<file path="src/rtl/my_skid_reg.sv">
// my_skid_reg: two-entry valid/ready skid buffer.
//
// Sits downstream of a plain enable/reset data register and turns its output
// into a fully handshaken stage. The second (skid) entry absorbs the beat
// that arrives in the same cycle the downstream stalls. Because of that,
// in_ready_o only depends on registered state plus the rst/flush/enable
// controls, and never on out_ready_i. This breaks long ready chains while
// still sustaining one beat per cycle.
//
// Ports:
//   clk_i        clock, all state updates on posedge
//   rst_i        synchronous active-high reset
//   en_i         stage enable; low freezes state and blocks both handshakes
//   flush_i      synchronous flush; drops buffered beats, keeps data values
//   in_valid_i   upstream beat valid
//   in_ready_o   stage can accept a beat this cycle
//   in_data_i    upstream data
//   out_valid_o  main entry holds a beat
//   out_ready_i  downstream accepts
//   out_data_o   main entry data
//   level_o      occupancy (0, 1 or 2)
module my_skid_reg #(
    parameter int                DATA_W  = 8,
    parameter logic [DATA_W-1:0] RST_VAL = {DATA_W{1'b0}}
) (
    input  logic              clk_i,
    input  logic              rst_i,
    input  logic              en_i,
    input  logic              flush_i,
    input  logic              in_valid_i,
    output logic              in_ready_o,
    input  logic [DATA_W-1:0] in_data_i,
    output logic              out_valid_o,
    input  logic              out_ready_i,
    output logic [DATA_W-1:0] out_data_o,
    output logic [1:0]        level_o
);

    // Occupancy decoded from {main_v, skid_v}; 01 cannot be reached.
    typedef enum logic [1:0] {
        EMPTY = 2'b00,
        ONE   = 2'b10,
        FULL  = 2'b11
    } state_t;

    logic              main_v, skid_v;
    logic [DATA_W-1:0] main_d, skid_d;

    logic              main_v_nxt, skid_v_nxt;
    logic [DATA_W-1:0] main_d_nxt, skid_d_nxt;

    logic   in_fire, out_fire;
    state_t state;

    assign state = state_t'({main_v, skid_v});

    // Ready is taken from skid_v (registered) rather than from out_ready_i.
    assign in_ready_o  = en_i & ~rst_i & ~flush_i & ~skid_v;
    assign out_valid_o = main_v & en_i & ~flush_i;
    assign out_data_o  = main_d;
    assign level_o     = {1'b0, main_v} + {1'b0, skid_v};

    assign in_fire  = in_valid_i & in_ready_o;
    assign out_fire = out_valid_o & out_ready_i;

    always_comb begin
        main_v_nxt = main_v;
        skid_v_nxt = skid_v;
        main_d_nxt = main_d;
        skid_d_nxt = skid_d;

        if (flush_i) begin
            // Only the valids are dropped; stale data is harmless.
            main_v_nxt = 1'b0;
            skid_v_nxt = 1'b0;
        end else if (en_i) begin
            case (state)
                EMPTY: begin
                    if (in_fire) begin
                        main_v_nxt = 1'b1;
                        main_d_nxt = in_data_i;
                    end
                end
                ONE: begin
                    if (in_fire && out_fire) begin
                        main_d_nxt = in_data_i;
                    end else if (in_fire) begin
                        // Downstream stalled: park the new beat behind main.
                        skid_v_nxt = 1'b1;
                        skid_d_nxt = in_data_i;
                    end else if (out_fire) begin
                        main_v_nxt = 1'b0;
                    end
                end
                FULL: begin
                    // in_ready_o is low here, so only the drain side moves.
                    if (out_fire) begin
                        main_d_nxt = skid_d;
                        skid_v_nxt = 1'b0;
                    end
                end
                default: begin
                    // Unreachable skid-only state; fall back to empty.
                    main_v_nxt = 1'b0;
                    skid_v_nxt = 1'b0;
                end
            endcase
        end
    end

    always_ff @(posedge clk_i) begin
        if (rst_i) begin
            main_v <= 1'b0;
            skid_v <= 1'b0;
            main_d <= RST_VAL;
            skid_d <= RST_VAL;
        end else begin
            main_v <= main_v_nxt;
            skid_v <= skid_v_nxt;
            main_d <= main_d_nxt;
            skid_d <= skid_d_nxt;
        end
    end

endmodule
</file>
<file path="config.mk">
export PLATFORM = ihp-sg13g2
export DESIGN_NAME = my_skid_reg
export DESIGN_NICKNAME = d
export VERILOG_FILES = /design/src/rtl/my_skid_reg.sv
export SDC_FILE = /design/constraint.sdc
export NUM_CORES = 1
export LEC_CHECK = 0
export BUFFER_PORTS_ARGS = -buffer_cell sg13g2_buf_2
export CAP_MARGIN = 20
export CORE_MARGIN = 24
export CORE_UTILIZATION = 40
export CTS_CLUSTER_SIZE = 6
export DETAILED_ROUTE_END_ITERATION = 10
export GPL_ROUTABILITY_DRIVEN = 0
export PLACE_DENSITY = 0.64
export SLEW_MARGIN = 10
export SYNTH_ARGS = -nofsm -noshare
export SYNTH_HDL_FRONTEND = slang
export SYNTH_SLANG_ARGS = --single-unit
</file>
<file path="constraint.sdc">
create_clock -name clk_i -period 2 [get_ports clk_i]
set_clock_uncertainty 0.15 [all_clocks]
set_input_delay 0.3 -clock clk_i [delete_from_list [all_inputs] [get_ports clk_i]]
set_output_delay 0.3 -clock clk_i [all_outputs]
set_load 0.1 [all_outputs]
</file>
<file path="ihp-sg13g2_excerpts/config.mk">
# Excerpt of ihp-sg13g2/config.mk
# A value set with ?= is a default, which the design's own settings replace.
export DONT_USE_CELLS += \
sg13g2_lgcp_1 \
sg13g2_sighold \
sg13g2_slgcp_1 \
sg13g2_dfrbp_2
export CORE_MARGIN ?= 17.5
export PLACE_DENSITY ?= 0.65
export MIN_ROUTING_LAYER    ?= Metal2
export MAX_ROUTING_LAYER    ?= Metal5
</file>
<file path="ihp-sg13g2_excerpts/tech.lef">
# Excerpt of ihp-sg13g2/lef/sg13g2_tech.lef
LAYER Metal1
  TYPE ROUTING ;
  DIRECTION HORIZONTAL ;
  PITCH 0.42 ;
  WIDTH 0.16 ;
END Metal1
LAYER Metal2
  TYPE ROUTING ;
  DIRECTION VERTICAL ;
  PITCH 0.48 ;
  WIDTH 0.20 ;
END Metal2
LAYER Metal3
  TYPE ROUTING ;
  DIRECTION HORIZONTAL ;
  PITCH 0.42 ;
  WIDTH 0.20 ;
END Metal3
LAYER Metal4
  TYPE ROUTING ;
  DIRECTION VERTICAL ;
  PITCH 0.48 ;
  WIDTH 0.20 ;
END Metal4
LAYER Metal5
  TYPE ROUTING ;
  DIRECTION HORIZONTAL ;
  PITCH 0.42 ;
  WIDTH 0.20 ;
END Metal5
# Excerpt of ihp-sg13g2/lef/sg13g2_stdcell.lef
SITE CoreSite
  CLASS CORE ;
  SIZE 0.48 BY 3.78 ;
END CoreSite
</file>
<file path="ihp-sg13g2_excerpts/setRC.tcl">
# Excerpt of ihp-sg13g2/setRC.tcl
# kohm/um and pF/um, for estimates until the routed wires are extracted.
set_layer_rc -layer Metal2 -resistance 2.53519E-03 -capacitance 1.69121E-04
set_layer_rc -layer Metal3 -resistance 1.54329E-03 -capacitance 1.82832E-04
set_layer_rc -layer Metal4 -resistance 6.31424E-04 -capacitance 1.66454E-04
set_layer_rc -layer Metal5 -resistance 6.84051E-04 -capacitance 8.57431E-05
set_wire_rc -signal -resistance 2.07259E-03 -capacitance 1.73072E-04
set_wire_rc -clock -resistance 2.48603E-03 -capacitance 1.44812E-04
</file>
<file path="ihp-sg13g2_excerpts/cells.lib">
/* Excerpt of the cell library that the flow read, with its values unchanged. Cells: for some kinds
   of gate, the type with the most total area after synthesis of the first run. Some cells of the
   worst setup path after synthesis of the first run are included. Delay tables are given for some
   arcs of that path, cut to the rows and columns near its slews and loads. Further tables are
   examples, with their first few index points only. Other cells, attributes and tables are omitted.
   */
/* ihp-sg13g2/lib/sg13g2_stdcell_typ_1p20V_25C.lib */
library (sg13g2_stdcell_typ_1p20V_25C) {
  delay_model : table_lookup;
  capacitive_load_unit (1,pf);
  leakage_power_unit : "1pW";
  time_unit : "1ns";
  voltage_unit : "1V";
  input_threshold_pct_fall : 50;
  input_threshold_pct_rise : 50;
  nom_temperature : 25;
  nom_voltage : 1.2;
  output_threshold_pct_fall : 50;
  output_threshold_pct_rise : 50;
  slew_lower_threshold_pct_fall : 20;
  slew_lower_threshold_pct_rise : 20;
  slew_upper_threshold_pct_fall : 80;
  slew_upper_threshold_pct_rise : 80;
  operating_conditions (sg13g2_stdcell_typ_1p20V_25C) {
    process : 1;
    temperature : 25;
    voltage : 1.2;
  }
  power_lut_template (POWER_7x7ds1) {
    variable_1 : input_transition_time;
    variable_2 : total_output_net_capacitance;
  }
  lu_table_template (TIMING_DELAY_7x7ds1) {
    variable_1 : input_net_transition;
    variable_2 : total_output_net_capacitance;
  }
  power_lut_template (passive_POWER_7x1ds1) {
    variable_1 : input_transition_time;
  }
  cell (sg13g2_a221oi_1) {
    area : 14.5152;
    cell_leakage_power : 157.856;
    pin (Y) {
      direction : "output";
      function : "!((A1*A2)+(B1*B2)+C1)";
      internal_power () {
        related_pin : "C1";
        rise_power (POWER_7x7ds1) {
          index_1 ("0.0186, 0.0966, 0.174");
          index_2 ("0.001, 0.0234");
          values ( \
            "0.00379407, 0.00411218", \
            "0.0036482, 0.00386888", \
            "0.00378523, 0.00387392" \
          );
        }
      }
    }
    pin (A1) {
      direction : "input";
      capacitance : 0.00296655;
    }
    pin (A2) {
      direction : "input";
      capacitance : 0.00300247;
    }
    pin (B1) {
      direction : "input";
      capacitance : 0.00292453;
    }
    pin (B2) {
      direction : "input";
      capacitance : 0.00302059;
    }
    pin (C1) {
      direction : "input";
      capacitance : 0.0028559;
    }
  }
  cell (sg13g2_and2_1) {
    area : 9.072;
    cell_leakage_power : 137.61;
    pin (X) {
      direction : "output";
      function : "(A*B)";
    }
    pin (A) {
      direction : "input";
      capacitance : 0.00254256;
    }
    pin (B) {
      direction : "input";
      capacitance : 0.00253612;
    }
  }
  cell (sg13g2_buf_4) {
    area : 14.5152;
    pin (X) {
      direction : "output";
      function : "A";
      timing () {
        related_pin : "A";
        timing_sense : positive_unate;
        timing_type : combinational;
        cell_fall (TIMING_DELAY_7x7ds1) {
          index_1 ("0.0186, 0.0966");
          index_2 ("0.001, 0.0936, 0.156");
          values ( \
            "0.0624446, 0.126646, 0.162059", \
            "0.0998451, 0.165055, 0.200625" \
          );
        }
      }
    }
    pin (A) {
      direction : "input";
      capacitance : 0.00370215;
    }
  }
  cell (sg13g2_buf_8) {
    area : 23.5872;
    pin (X) {
      direction : "output";
      function : "A";
      timing () {
        related_pin : "A";
        timing_sense : positive_unate;
        timing_type : combinational;
        cell_fall (TIMING_DELAY_7x7ds1) {
          index_1 ("0.0186, 0.0966, 0.174");
          index_2 ("0.001, 0.1872");
          values ( \
            "0.0630408, 0.128584", \
            "0.100198, 0.166951", \
            "0.124937, 0.193854" \
          );
        }
      }
    }
    pin (A) {
      direction : "input";
      capacitance : 0.00856578;
    }
  }
  cell (sg13g2_dfrbpq_1) {
    area : 48.9888;
    cell_leakage_power : 510.516;
    pin (Q) {
      direction : "output";
      function : "IQ";
    }
    pin (CLK) {
      direction : "input";
      capacitance : 0.00276968;
      internal_power () {
        rise_power (passive_POWER_7x1ds1) {
          index_1 ("0.0186, 0.0966, 0.174");
          values ( \
            "0.0110468, 0.0106605, 0.0106869" \
          );
        }
      }
    }
    pin (D) {
      direction : "input";
      capacitance : 0.00141962;
    }
    pin (RESET_B) {
      direction : "input";
      capacitance : 0.00508666;
    }
    ff (IQ,IQN) {
      clear : "RESET_B'";
      clocked_on : "CLK";
      next_state : "D";
    }
  }
  cell (sg13g2_nor3_1) {
    area : 9.072;
    pin (Y) {
      direction : "output";
      function : "!(A+B+C)";
      timing () {
        related_pin : "C";
        timing_sense : negative_unate;
        timing_type : combinational;
        cell_rise (TIMING_DELAY_7x7ds1) {
          index_1 ("0.0186, 0.0966, 0.174");
          index_2 ("0.039, 0.0648, 0.108, 0.18");
          values ( \
            "0.392517, 0.618077, 0.995398, 1.62475", \
            "0.42247, 0.648649, 1.02742, 1.6559", \
            "0.452484, 0.678887, 1.0568, 1.68655" \
          );
        }
      }
    }
    pin (A) {
      direction : "input";
      capacitance : 0.00301098;
    }
    pin (B) {
      direction : "input";
      capacitance : 0.00302226;
    }
    pin (C) {
      direction : "input";
      capacitance : 0.00289876;
    }
  }
  cell (sg13g2_o21ai_1) {
    area : 9.072;
    cell_leakage_power : 126.64;
    pin (Y) {
      direction : "output";
      function : "!((A1+A2)*B1)";
    }
    pin (A1) {
      direction : "input";
      capacitance : 0.00337155;
    }
    pin (A2) {
      direction : "input";
      capacitance : 0.0033406;
    }
    pin (B1) {
      direction : "input";
      capacitance : 0.00320963;
    }
  }
  cell (sg13g2_or2_1) {
    area : 9.072;
    pin (X) {
      direction : "output";
      function : "(A+B)";
      timing () {
        related_pin : "B";
        timing_sense : positive_unate;
        timing_type : combinational;
        cell_fall (TIMING_DELAY_7x7ds1) {
          index_1 ("0.0186, 0.0966");
          index_2 ("0.001, 0.0234");
          values ( \
            "0.0860163, 0.150795", \
            "0.117977, 0.183621" \
          );
        }
      }
    }
    pin (A) {
      direction : "input";
      capacitance : 0.00246875;
    }
    pin (B) {
      direction : "input";
      capacitance : 0.00229712;
    }
  }
}
</file>
After elaboration in Yosys (flattened, before gate mapping)
Cells that the tools add are included.
W data, S select, Z words.
{"block": "word_totals", "ff_bits": 18, "latch_bits": 0, "ramBits": 0, "rom_bits": 0, "input_bits": 14, "out_inout_bits": 12, "word_cells": 46, "n_memories": 0}
{"block": "op_classes", "n_addsub": 1, "mul": 0, "n_div": 0, "order_cmp": 0, "eq_ne": 9, "n_shift": 0, "muxes": 11, "bitwise": 13, "n_reduce_logical": 8}
{"operator": "$mux W8", "n": 3}
{"operator": "$pmux W8 S3", "n": 1}
{"operator": "$ne A2 B2 Y1 const B", "n": 7}
{"operator": "$reduce_and A6 Y1", "n": 2}
{"operator": "$reduce_and A5 Y1", "n": 2}
{"operator": "$and A1 B1 Y1", "n": 7}
{"operator": "$not A1 Y1", "n": 6}
{"operator": "$pmux W1 S3", "n": 2}
{"operator": "$mux W1", "n": 5}
{"operator": "$eq A2 B2 Y1 const B", "n": 2}
{"operator": "$reduce_bool A3 Y1", "n": 1}
{"operator": "$add A1 B1 Y2", "n": 1}
{"operator": "$logic_not A2 Y1", "n": 1}
{"operator": "$reduce_or A2 Y1", "n": 1}
{"operator": "$logic_and A1 B1 Y1", "n": 1}

Longest topological paths before layout
Gate-level depths: netlist of the first run.
{"block": "depth", "depth_word": 8, "depth_mapped": 7}

Worst setup path before layout of the first run
OpenSTA, ideal clock, no wires.
{"block": "synth_path", "path_kind": "input -> output", "from": "input rst_i", "to": "output in_ready_o", "arrival_time_ps": 1464, "slack_ps": 86, "stages": 4, "n_path_buf": 2, "path_cell_list": "buf_8 > or2_1 > buf_4 > nor3_1"}
{"block": "synth_between", "elab_chain_len": 4}
{"element": "start: declaration", "line": "27", "source": "input logic rst_i,"}
{"element": "$not A1 Y1", "line": "58", "source": "assign in_ready_o = en_i & ~rst_i & ~flush_i & ~skid_v;"}
{"element": "$and A1 B1 Y1 (3 in series)", "line": "58"}
{"element": "end: declaration", "line": "31", "source": "output logic in_ready_o,"}
No other way between the ends.

Worst setup path after layout of the first run
{"block": "layout_path", "from": "register main_v", "to": "output level_o[1]"}
{"block": "layout_between", "elab_chain_len": 1}
{"element": "start: declaration", "line": "46", "source": "logic main_v, skid_v;"}
{"element": "start signal: assignment", "line": "118", "source": "main_v <= main_v_nxt;"}
{"element": "$add A1 B1 Y2", "line": "61", "source": "assign level_o = {1'b0, main_v} + {1'b0, skid_v};"}
{"element": "end: declaration", "line": "36", "source": "output logic [1:0] level_o"}
No other way between the ends.

Cells and area after synthesis of the first run, for the excerpt's cell types
{"lib_cell": "dfrbpq_1", "n": 18, "total_area_um2": 881.8}
{"lib_cell": "a221oi_1", "n": 16, "total_area_um2": 232.2}
{"lib_cell": "o21ai_1", "n": 11, "total_area_um2": 99.8}
{"lib_cell": "and2_1", "n": 9, "total_area_um2": 81.6}
{"lib_cell": "buf_4", "n": 2, "total_area_um2": 29.0}
{"lib_cell": "buf_8", "n": 1, "total_area_um2": 23.6}
{"lib_cell": "nor3_1", "n": 2, "total_area_um2": 18.1}
{"lib_cell": "or2_1", "n": 2, "total_area_um2": 18.1}
{"lib_cell": "other types (11)", "n": 45, "total_area_um2": 370.1}
{"lib_cell": "all cells", "n": 106, "total_area_um2": 1754.5}

Slew, load and delay along the worst setup path after synthesis of the first run
OpenSTA, ideal clock, no wires.
{"block": "synth_launch", "path_kind": "input -> output", "port_arrival_ns": 0.3000}
{"lib_cell": "buf_8", "arc": "A to X", "edge_in_out": "fall to fall", "input_slew_ns": 0.0000, "fanout": 9, "load_cap_pF": 0.0240, "arc_delay_ns": 0.0622}
{"lib_cell": "or2_1", "arc": "B to X", "edge_in_out": "fall to fall", "input_slew_ns": 0.0240, "fanout": 1, "load_cap_pF": 0.0036, "arc_delay_ns": 0.0956}
{"lib_cell": "buf_4", "arc": "A to X", "edge_in_out": "fall to fall", "input_slew_ns": 0.0296, "fanout": 5, "load_cap_pF": 0.0145, "arc_delay_ns": 0.0771}
{"lib_cell": "nor3_1", "arc": "C to Y", "edge_in_out": "fall to rise", "input_slew_ns": 0.0266, "fanout": 1, "load_cap_pF": 0.1000, "arc_delay_ns": 0.9288}
{"block": "synth_capture", "arrival_time_ns": 1.4636, "required_ns": 1.5500, "slack_ns": 0.0864}

==> out/qor.yml, run 1 <==
status:
  status: "finished, final reports clean"
routing:
  first_pass_iters: 4
  drt_wl_total_um: 3523
  ant_nets: 0
  avgRoutedWirePerCell_um: 22.58
  vias: 856
  wl_metal3_um: 1584
  drt_iter0_drc: 71
  drcViolationCount: 0
  wl_metal2_um: 1915
  wl_metal4_um: 22
  viasPerCell: 5.487
synthesis:
  ys_seq_elements: 18
  ys_warn_count: 1
  syn_area_um2: 1755
  synthCells: 106
  yosysUniqueCellTypes: 19
  yosysSeqAreaShare_pct: 50.26
  avgSynthCellArea_um2: 16.55
die:
  taps: 0
  rows: 16
  dieWidth_um: 114.2
  io_pins: 26
  initial_core_util_pct: 44.11
  die_y_um: 114.2
  core_area_um2: 3977
  die_area_um2: 13050
grt:
  track_usage_pct: 4.130
  grt_pass1_wl_um: 5623
  first_global_vias: 901
  antenna_found_initial: 0
  grt_overflow: 0
  grt_max_degree: 9
setup_path:
  crit_required_ns: 1.55
  arrival_ns: 1.05
  end_kind: "output pin"
  cp_num_buf_inv: 3
  cp_max_fo: 6
  worstPathCellList: "nand2_1 > inv_1 > buf_1 > buf_2"
  cp_slowest_cell: "dfrbpq_1"
  crit_type: "register to output pin"
  cpPeakStageDelay_ns: 0.25
  crit_family: "buffers and inverters"
  worstSetupStartpointType: "register"
clock_network:
  postCtsSetupBuffers: 0
  cts_sinks: 18
  cts_buffers: 5
  htreeDepth: 2
  path_clk_slew_ns: 0.07
  cts_tree: "built"
  clk_latency_ns: 0.20
  cts_hold_buffers: 0
  cts_resized: 0
  clock_path_buffers: 2
  root_buffer: "buf_2"
sta:
  setup_tns_ns: 0
  setup_violations: 0
  slew_headroom_pct: 86.54
  min_period_ns: 1.502
  rsz0062_at_grt: "false"
  hold_viol_final: 0
  fin_crit_sh_pct: 75.11
  fmax_mhz: 665.7
  slew_violations: 0
  drv_fanout: 0
  setup_ws_ns: 0.4979
  worst_pin_slew_ns: 0.3374
final_layout:
  finalNonFillerCells: 156
  layout-drive-gt1-share_pct: 20.51
  fill_cells: 241
  post-route-util_pct: 53.74
  seqCellArea_um2: 881.8
  nets: 170
  n_antenna_cell: 0
  multi_input_area_um2: 716.7
  area_growth_pct: 21.82
placement:
  pre_cts_ws_ns: 0.6671
  place_inst: 149
  numPortBuffers: 25
  dp_hpwl_um: 2814
power_and_ir_drop:
  ir_worst_vdd_uv: 3211
  p_leak_nw: 121.7
  power.density_nw_per_um2: 328.0
worst_hold_path:
  hold_class: "primary input to register"
run:
  maxCapViolations: 0
## cell families after synthesis
logic type	count (synthesis)	share of synthesized area (%)
XOR/XNOR	1	0.8273
other	1	0.4137
buffers and inverters	19	8.480
AO/OA/AOI/OAI	37	24.30
flip-flops	18	50.26
AND/OR/NAND/NOR	30	15.72
## cell type report
type                    count  share of cell area (%)
inverters                  11                   2.801
clock buffers               5                   2.122
multi-input cells          68                   33.53
tie cells                  18                   6.112
repair buffers             34                   13.67
clock inverters             2                  0.5093
flip-flops and latches     18                   41.26
## Yosys cell counts (all sizes together)
cell type	instances	area (um2)
a221oi	16	232.2
inv	11	59.88
nand3	9	81.65
xor2	1	14.52
o21ai	11	99.79
buf	8	88.91
a21oi	9	81.65
tiehi	1	7.258
dfrbpq	18	881.8
nand3b	2	25.40
nor3	2	18.14
a21o	1	12.70
nor2	3	21.77
or2	2	18.14
and2	9	81.65
nand2	3	29.03
## layer usage
metal   global-route usage [%]  up-vias  part of all wire, %
Metal1                       -      478                    -
Metal2                   9.985      366                   54
Metal3                   6.890       12                   45
Metal4                       0        0                 0.62
Metal5                       0        -                    0
## final timing paths
check	from	end	slack (ns)	depth (start not counted)
worst max-delay path	main_v	level_o[1]	0.50	4
worst min-delay path	rst_i	skid_d[0]	0.09	2
worst max register to register	skid_v	skid_d[5]	0.77	4
worst min register to register	out_data_o[5]	out_data_o[5]	0.16	2
## layout by cell type (no fill, tap or decap)
master and n:
a21o_1 1, a21oi_1 9, a221oi_1 16, and2_1 9, buf_1 9, buf_2 30, dfrbpq_1 18, inv_1 13
nand2_1 1, nand2_2 2, nand3_1 9, nand3b_1 2, nor2_1 3, nor3_1 2, o21ai_1 11, or2_1 2
tiehi 18, xor2_1 1
## report_power, final
part,switching (mW),total (mW),internal [mW]
combinational,0.0521,0.0731,0.0210
sequential,0.00243,0.494,0.492
clock,0.0810,0.134,0.0527
total,0.136,0.701,0.565
## flip-flops by register name (all words and copies together) (netlist names)
name,cells
skid_d,8
main_v,1
out_data_o,8
skid_v,1
## stage by stage
step	hold WS [ns]	cell area, um2	power (mW)
after floorplan	0.1359	1878	0.5555
after global placement	0.1476	2081	0.5752
after detailed placement	0.1431	2081	0.5755
after CTS	0.09160	2137	0.7041
after global routing	0.08270	2137	0.7260
final	0.09454	2137	0.7011
## worst reg2reg max path: cells and delay by family, from the launching register on
| kind | cells | stage delay, ns |
|---|---|---|
| simple gates | 3 | 0.66 |
| compound gates | 1 | 0.08 |
| flops | 1 | 0.23 |
No activity file was read; power rests on OpenSTA's default activity.
==> inputs of run 2 (changes only) <==
==> constraint.sdc (replaced) <==
create_clock -name clk_i -period 1.54 [get_ports clk_i]
set_clock_uncertainty 0.15 [all_clocks]
set_input_delay 0.231 -clock clk_i [delete_from_list [all_inputs] [get_ports clk_i]]
set_output_delay 0.231 -clock clk_i [all_outputs]
set_load 0.1 [all_outputs]
==> out/qor.yml, run 2 (synthesis results as in run 1) <==
status:
  status: "finished, final reports clean"
clock_network:
  postCtsSetupBuffers: 0
  cts_tree: "built"
  cts_resized: 0
  clock_path_buffers: 2
  root_buffer: "buf_2"
  cts_buffers: 5
  cts_hold_buffers: 0
  clk_latency_ns: 0.19
  htreeDepth: 2
  path_clk_slew_ns: 0.06
  cts_sinks: 18
routing:
  viasPerCell: 5.471
  drt_wl_total_um: 3602
  first_pass_iters: 4
  drcViolationCount: 0
  vias: 859
  drt_iter0_drc: 53
  avgRoutedWirePerCell_um: 22.94
  ant_nets: 0
sta:
  setup_violations: 0
  drv_fanout: 0
  fin_crit_sh_pct: 88.04
  setup_tns_ns: 0
  setup_ws_ns: 0.1842
  fin_hold_ws_ns: 0.07169
  rsz0062_at_grt: "false"
  hold_viol_final: 0
  slew_headroom_pct: 86.94
  min_period_ns: 1.356
  fmax_mhz: 737.6
  slew_violations: 0
  worst_pin_slew_ns: 0.3276
setup_path:
  cp_max_fo: 7
  cp_slowest_cell: "buf_2"
  crit_type: "register to output pin"
  worstPathCellList: "buf_1 > inv_1 > nor3_2 > buf_2"
  crit_required_ns: 1.16
  worstSetupStartpointType: "register"
  arrival_ns: 0.97
  cpPeakStageDelay_ns: 0.23
  end_kind: "output pin"
power_and_ir_drop:
  ir_worst_vdd_uv: 1764
  power.density_nw_per_um2: 420.0
  p_leak_nw: 119.3
die:
  die_area_um2: 13050
  die_y_um: 114.2
  dieWidth_um: 114.2
  taps: 0
  core_area_um2: 3977
  io_pins: 26
  rows: 16
  initial_core_util_pct: 44.11
placement:
  place_inst: 150
  dp_hpwl_um: 3033
  pre_cts_ws_ns: 0.2635
  numPortBuffers: 25
final_layout:
  final_cell_mix: "buf_2 (30), dfrbpq_1 (18), tiehi (18), a221oi_1 (16), inv_1 (13)"
  nets: 171
  finalNonFillerCells: 157
  layout-drive-gt1-share_pct: 21.66
  final_common_cell: "buf_2"
  n_antenna_cell: 0
  area_growth_pct: 23.06
  fill_cells: 249
grt:
  grt_overflow: 0
  grt_pass1_wl_um: 5745
  antenna_found_initial: 0
  first_global_vias: 914
  track_usage_pct: 4.155
  grt_max_degree: 9
worst_hold_path:
  hold_class: "primary input to register"
run:
  maxCapViolations: 0
[run 2: changes by cell type in the layout (fill, tap and decap cells not counted)]
cell	change
nor3_2	+2
buf_1	+1
nor3_1	-2
[run 2: stage by stage]
stage | area (um2) | util [%] | total power, mW
2_1_floorplan | 1892 | - | 0.7221
4_1_cts | 2159 | 54.29 | 0.9136
3_3_place_gp | 2103 | 52.87 | 0.7477
3_5_place_dp | 2103 | 52.87 | 0.7483
6_report | 2159 | 54.29 | 0.9068
5_1_grt | 2159 | 54.29 | 0.9474
[run 2: path summary, 6_finish.rpt]
| kind | slack [ns] | cells past startpoint | endpoint | from |
|---|---|---|---|---|
| setup / recovery | 0.18 | 4 | out_valid_o | main_v |
| hold reg to reg | 0.16 | 2 | out_data_o[1] | out_data_o[1] |
| setup reg to reg | 0.30 | 4 | skid_d[1] | skid_v |
| hold / removal | 0.07 | 3 | skid_d[0] | in_data_i[0] |
[run 2: metal layers]
layer   global-route usage (%)  up-vias  wire (um)
Metal3                   6.351       10       1526
Metal5                       0        -          0
Metal2                   10.80      368       2052
Metal1                       -      481          -
Metal4                       0        0         23
[run 2: final cells by class]
type | count | area [um2] | share of cell area, %
Timing Repair Buffer | 35 | 299.4 | 13.87
Sequential cell | 18 | 881.8 | 40.84
Clock buffer | 5 | 45.36 | 2.101
Clock inverter | 2 | 10.89 | 0.5042
Inverter | 11 | 59.88 | 2.773
Tie cell | 18 | 130.6 | 6.050
Multi-Input combinational cell | 68 | 731.2 | 33.87
[run 2: critical path: cells and delay by family (launching register included)]
family / cells / cell delay, ns
buf+inv: 3 / 0.48
flops: 1 / 0.21
simple gates: 1 / 0.10
[run 2: where the power goes]
group          internal (mW)  switching, mW
logic                 0.0277         0.0686
registers              0.639        0.00259
clock network         0.0683          0.100
==> inputs of run 3 (changes only) <==
--- a/config.mk
+++ b/config.mk
@@ -12,7 +12,7 @@
 export CTS_CLUSTER_SIZE = 6
 export DETAILED_ROUTE_END_ITERATION = 10
 export GPL_ROUTABILITY_DRIVEN = 0
-export PLACE_DENSITY = 0.64
+export SKIP_LAST_GASP = 1
 export SLEW_MARGIN = 10
 export SYNTH_ARGS = -nofsm -noshare
 export SYNTH_HDL_FRONTEND = slang
==> out/qor.yml, run 3 (synthesis results as in run 1) <==
final_layout:
  final_area_um2: 2157
  layout-drive-gt1-share_pct: 21.79
  nets: 170
  n_antenna_cell: 0
  post-route-util_pct: 54.24
  fill_cells: 243
  final_cell_mix: "buf_2 (29), dfrbpq_1 (18), tiehi (18), a221oi_1 (16), inv_1 (13)"
  final_common_cell: "buf_2"
  area_growth_pct: 22.96
setup_path:
  arrival_ns: 1.02
  end_kind: "output pin"
  crit_type: "register to output pin"
  cp-startpoint: "main_v"
  timing.rr.start: "skid_v"
  r2r_slack_ns: 0.29
  rr_worst_depth: 4
  worstSetupStartpointType: "register"
  worstReg2RegEnd: "out_data_o[4]"
  crit_required_ns: 1.16
  cp_max_fo: 6
clock_network:
  cts_sinks: 18
  cts_tree: "built"
  cts_buffers: 5
  clock_path_buffers: 2
  clk_latency_ns: 0.20
  path_clk_slew_ns: 0.06
  root_buffer: "buf_2"
  cts_hold_buffers: 0
  htreeDepth: 2
run:
  maxCapViolations: 0
sta:
  rsz0062_at_grt: "false"
  fin_hold_ws_ns: 0.05953
  worst_pin_slew_ns: 0.3203
  slew_headroom_pct: 87.23
  setup_violations: 0
  fin_crit_sh_pct: 90.78
  fmax_mhz: 715.3
  min_period_ns: 1.398
  setup_tns_ns: 0
  hold_viol_final: 0
  slew_violations: 0
  drv_fanout: 0
grt:
  grt_overflow: 0
  first_global_vias: 948
  antenna_found_initial: 0
  grt_max_degree: 9
  grt_pass1_wl_um: 5724
  track_usage_pct: 4.155
die:
  io_pins: 26
  die_area_um2: 13050
  initial_core_util_pct: 44.11
  dieWidth_um: 114.2
  core_area_um2: 3977
  taps: 0
  die_y_um: 114.2
  rows: 16
routing:
  wl_metal4_um: 54
  drcViolationCount: 0
  drt_wl_total_um: 3541
  wl_metal2_um: 1863
  drt_iter0_drc: 60
  wl_metal3_um: 1624
  viasPerCell: 5.596
  first_pass_iters: 4
  ant_nets: 0
  vias: 873
  avgRoutedWirePerCell_um: 22.70
  maxUsedRoutingLayer: "Metal4"
status:
  status: "finished, final reports clean"
worst_hold_path:
  holdPathEnd: "skid_d[4]"
  min_path_cells: 3
  min_from: "in_data_i[4]"
  hold_class: "primary input to register"
placement:
  numPortBuffers: 25
  dp_hpwl_um: 2859
  placed_cell_area_um2: 2096
power_and_ir_drop:
  power.density_nw_per_um2: 425.0
  ir_worst_vdd_uv: 2521
  p_leak_nw: 119.7
[run 3: cell type report]
| type | count | area (um2) | area share [%] |
|---|---|---|---|
| clock buffer | 5 | 45.36 | 2.103 |
| clock inverter | 2 | 10.89 | 0.5046 |
| inverter | 11 | 59.88 | 2.775 |
| multi-input combinational | 68 | 731.2 | 33.89 |
| sequential | 18 | 881.8 | 40.87 |
| tie | 18 | 130.6 | 6.056 |
| timing repair buffer | 34 | 297.6 | 13.79 |
[run 3: where the power goes]
group | internal [mW] | total [mW] | switching [mW]
combinational | 0.0274 | 0.0954 | 0.0679
sequential | 0.638 | 0.641 | 0.00317
clock | 0.0686 | 0.180 | 0.112
[run 3: how the worst max path moves through the flow]
stage | slack (ns) | depth (start not counted) | endpoint
after floorplan | 0.1 | 4 | out_data_o[0]
after global placement | 0.28 | 5 | out_data_o[6]
after global routing | 0.04 | 4 | level_o[1]
final | 0.14 | 4 | level_o[1]
after CTS | 0.09 | 4 | level_o[1]
after detailed placement | 0.24 | 5 | out_data_o[3]
[run 3: routing by layer]
| metal | vias up | global-route usage [%] |
|---|---|---|
| Metal1 | 479 | - |
| Metal2 | 383 | 10.28 |
| Metal3 | 11 | 6.748 |
| Metal4 | 0 | 0 |
| Metal5 | - | 0 |
[run 3: critical path: stages, from the launching register on]
cell      delay [ns]
dfrbpq_1        0.27
nand2_1         0.11
inv_1           0.10
buf_1           0.14
buf_4           0.20
[run 3: repair_timing]
item                                    4_1_cts  5_1_grt
hold endpoints to repair                      0        0
gates resized for setup                       0        1
endpoints found under the setup margin        0        1
setup buffers                                 0        0
[run 3: metrics by stage]
step	setup slack (ns)	std cells	total power, mW
CTS	0.09202	156	0.9212
finish	0.1421	156	0.9169
global placement	0.2835	149	0.7469
detailed placement	0.2370	149	0.7473
global route	0.04375	156	0.9515
floorplan	0.09602	123	0.7221
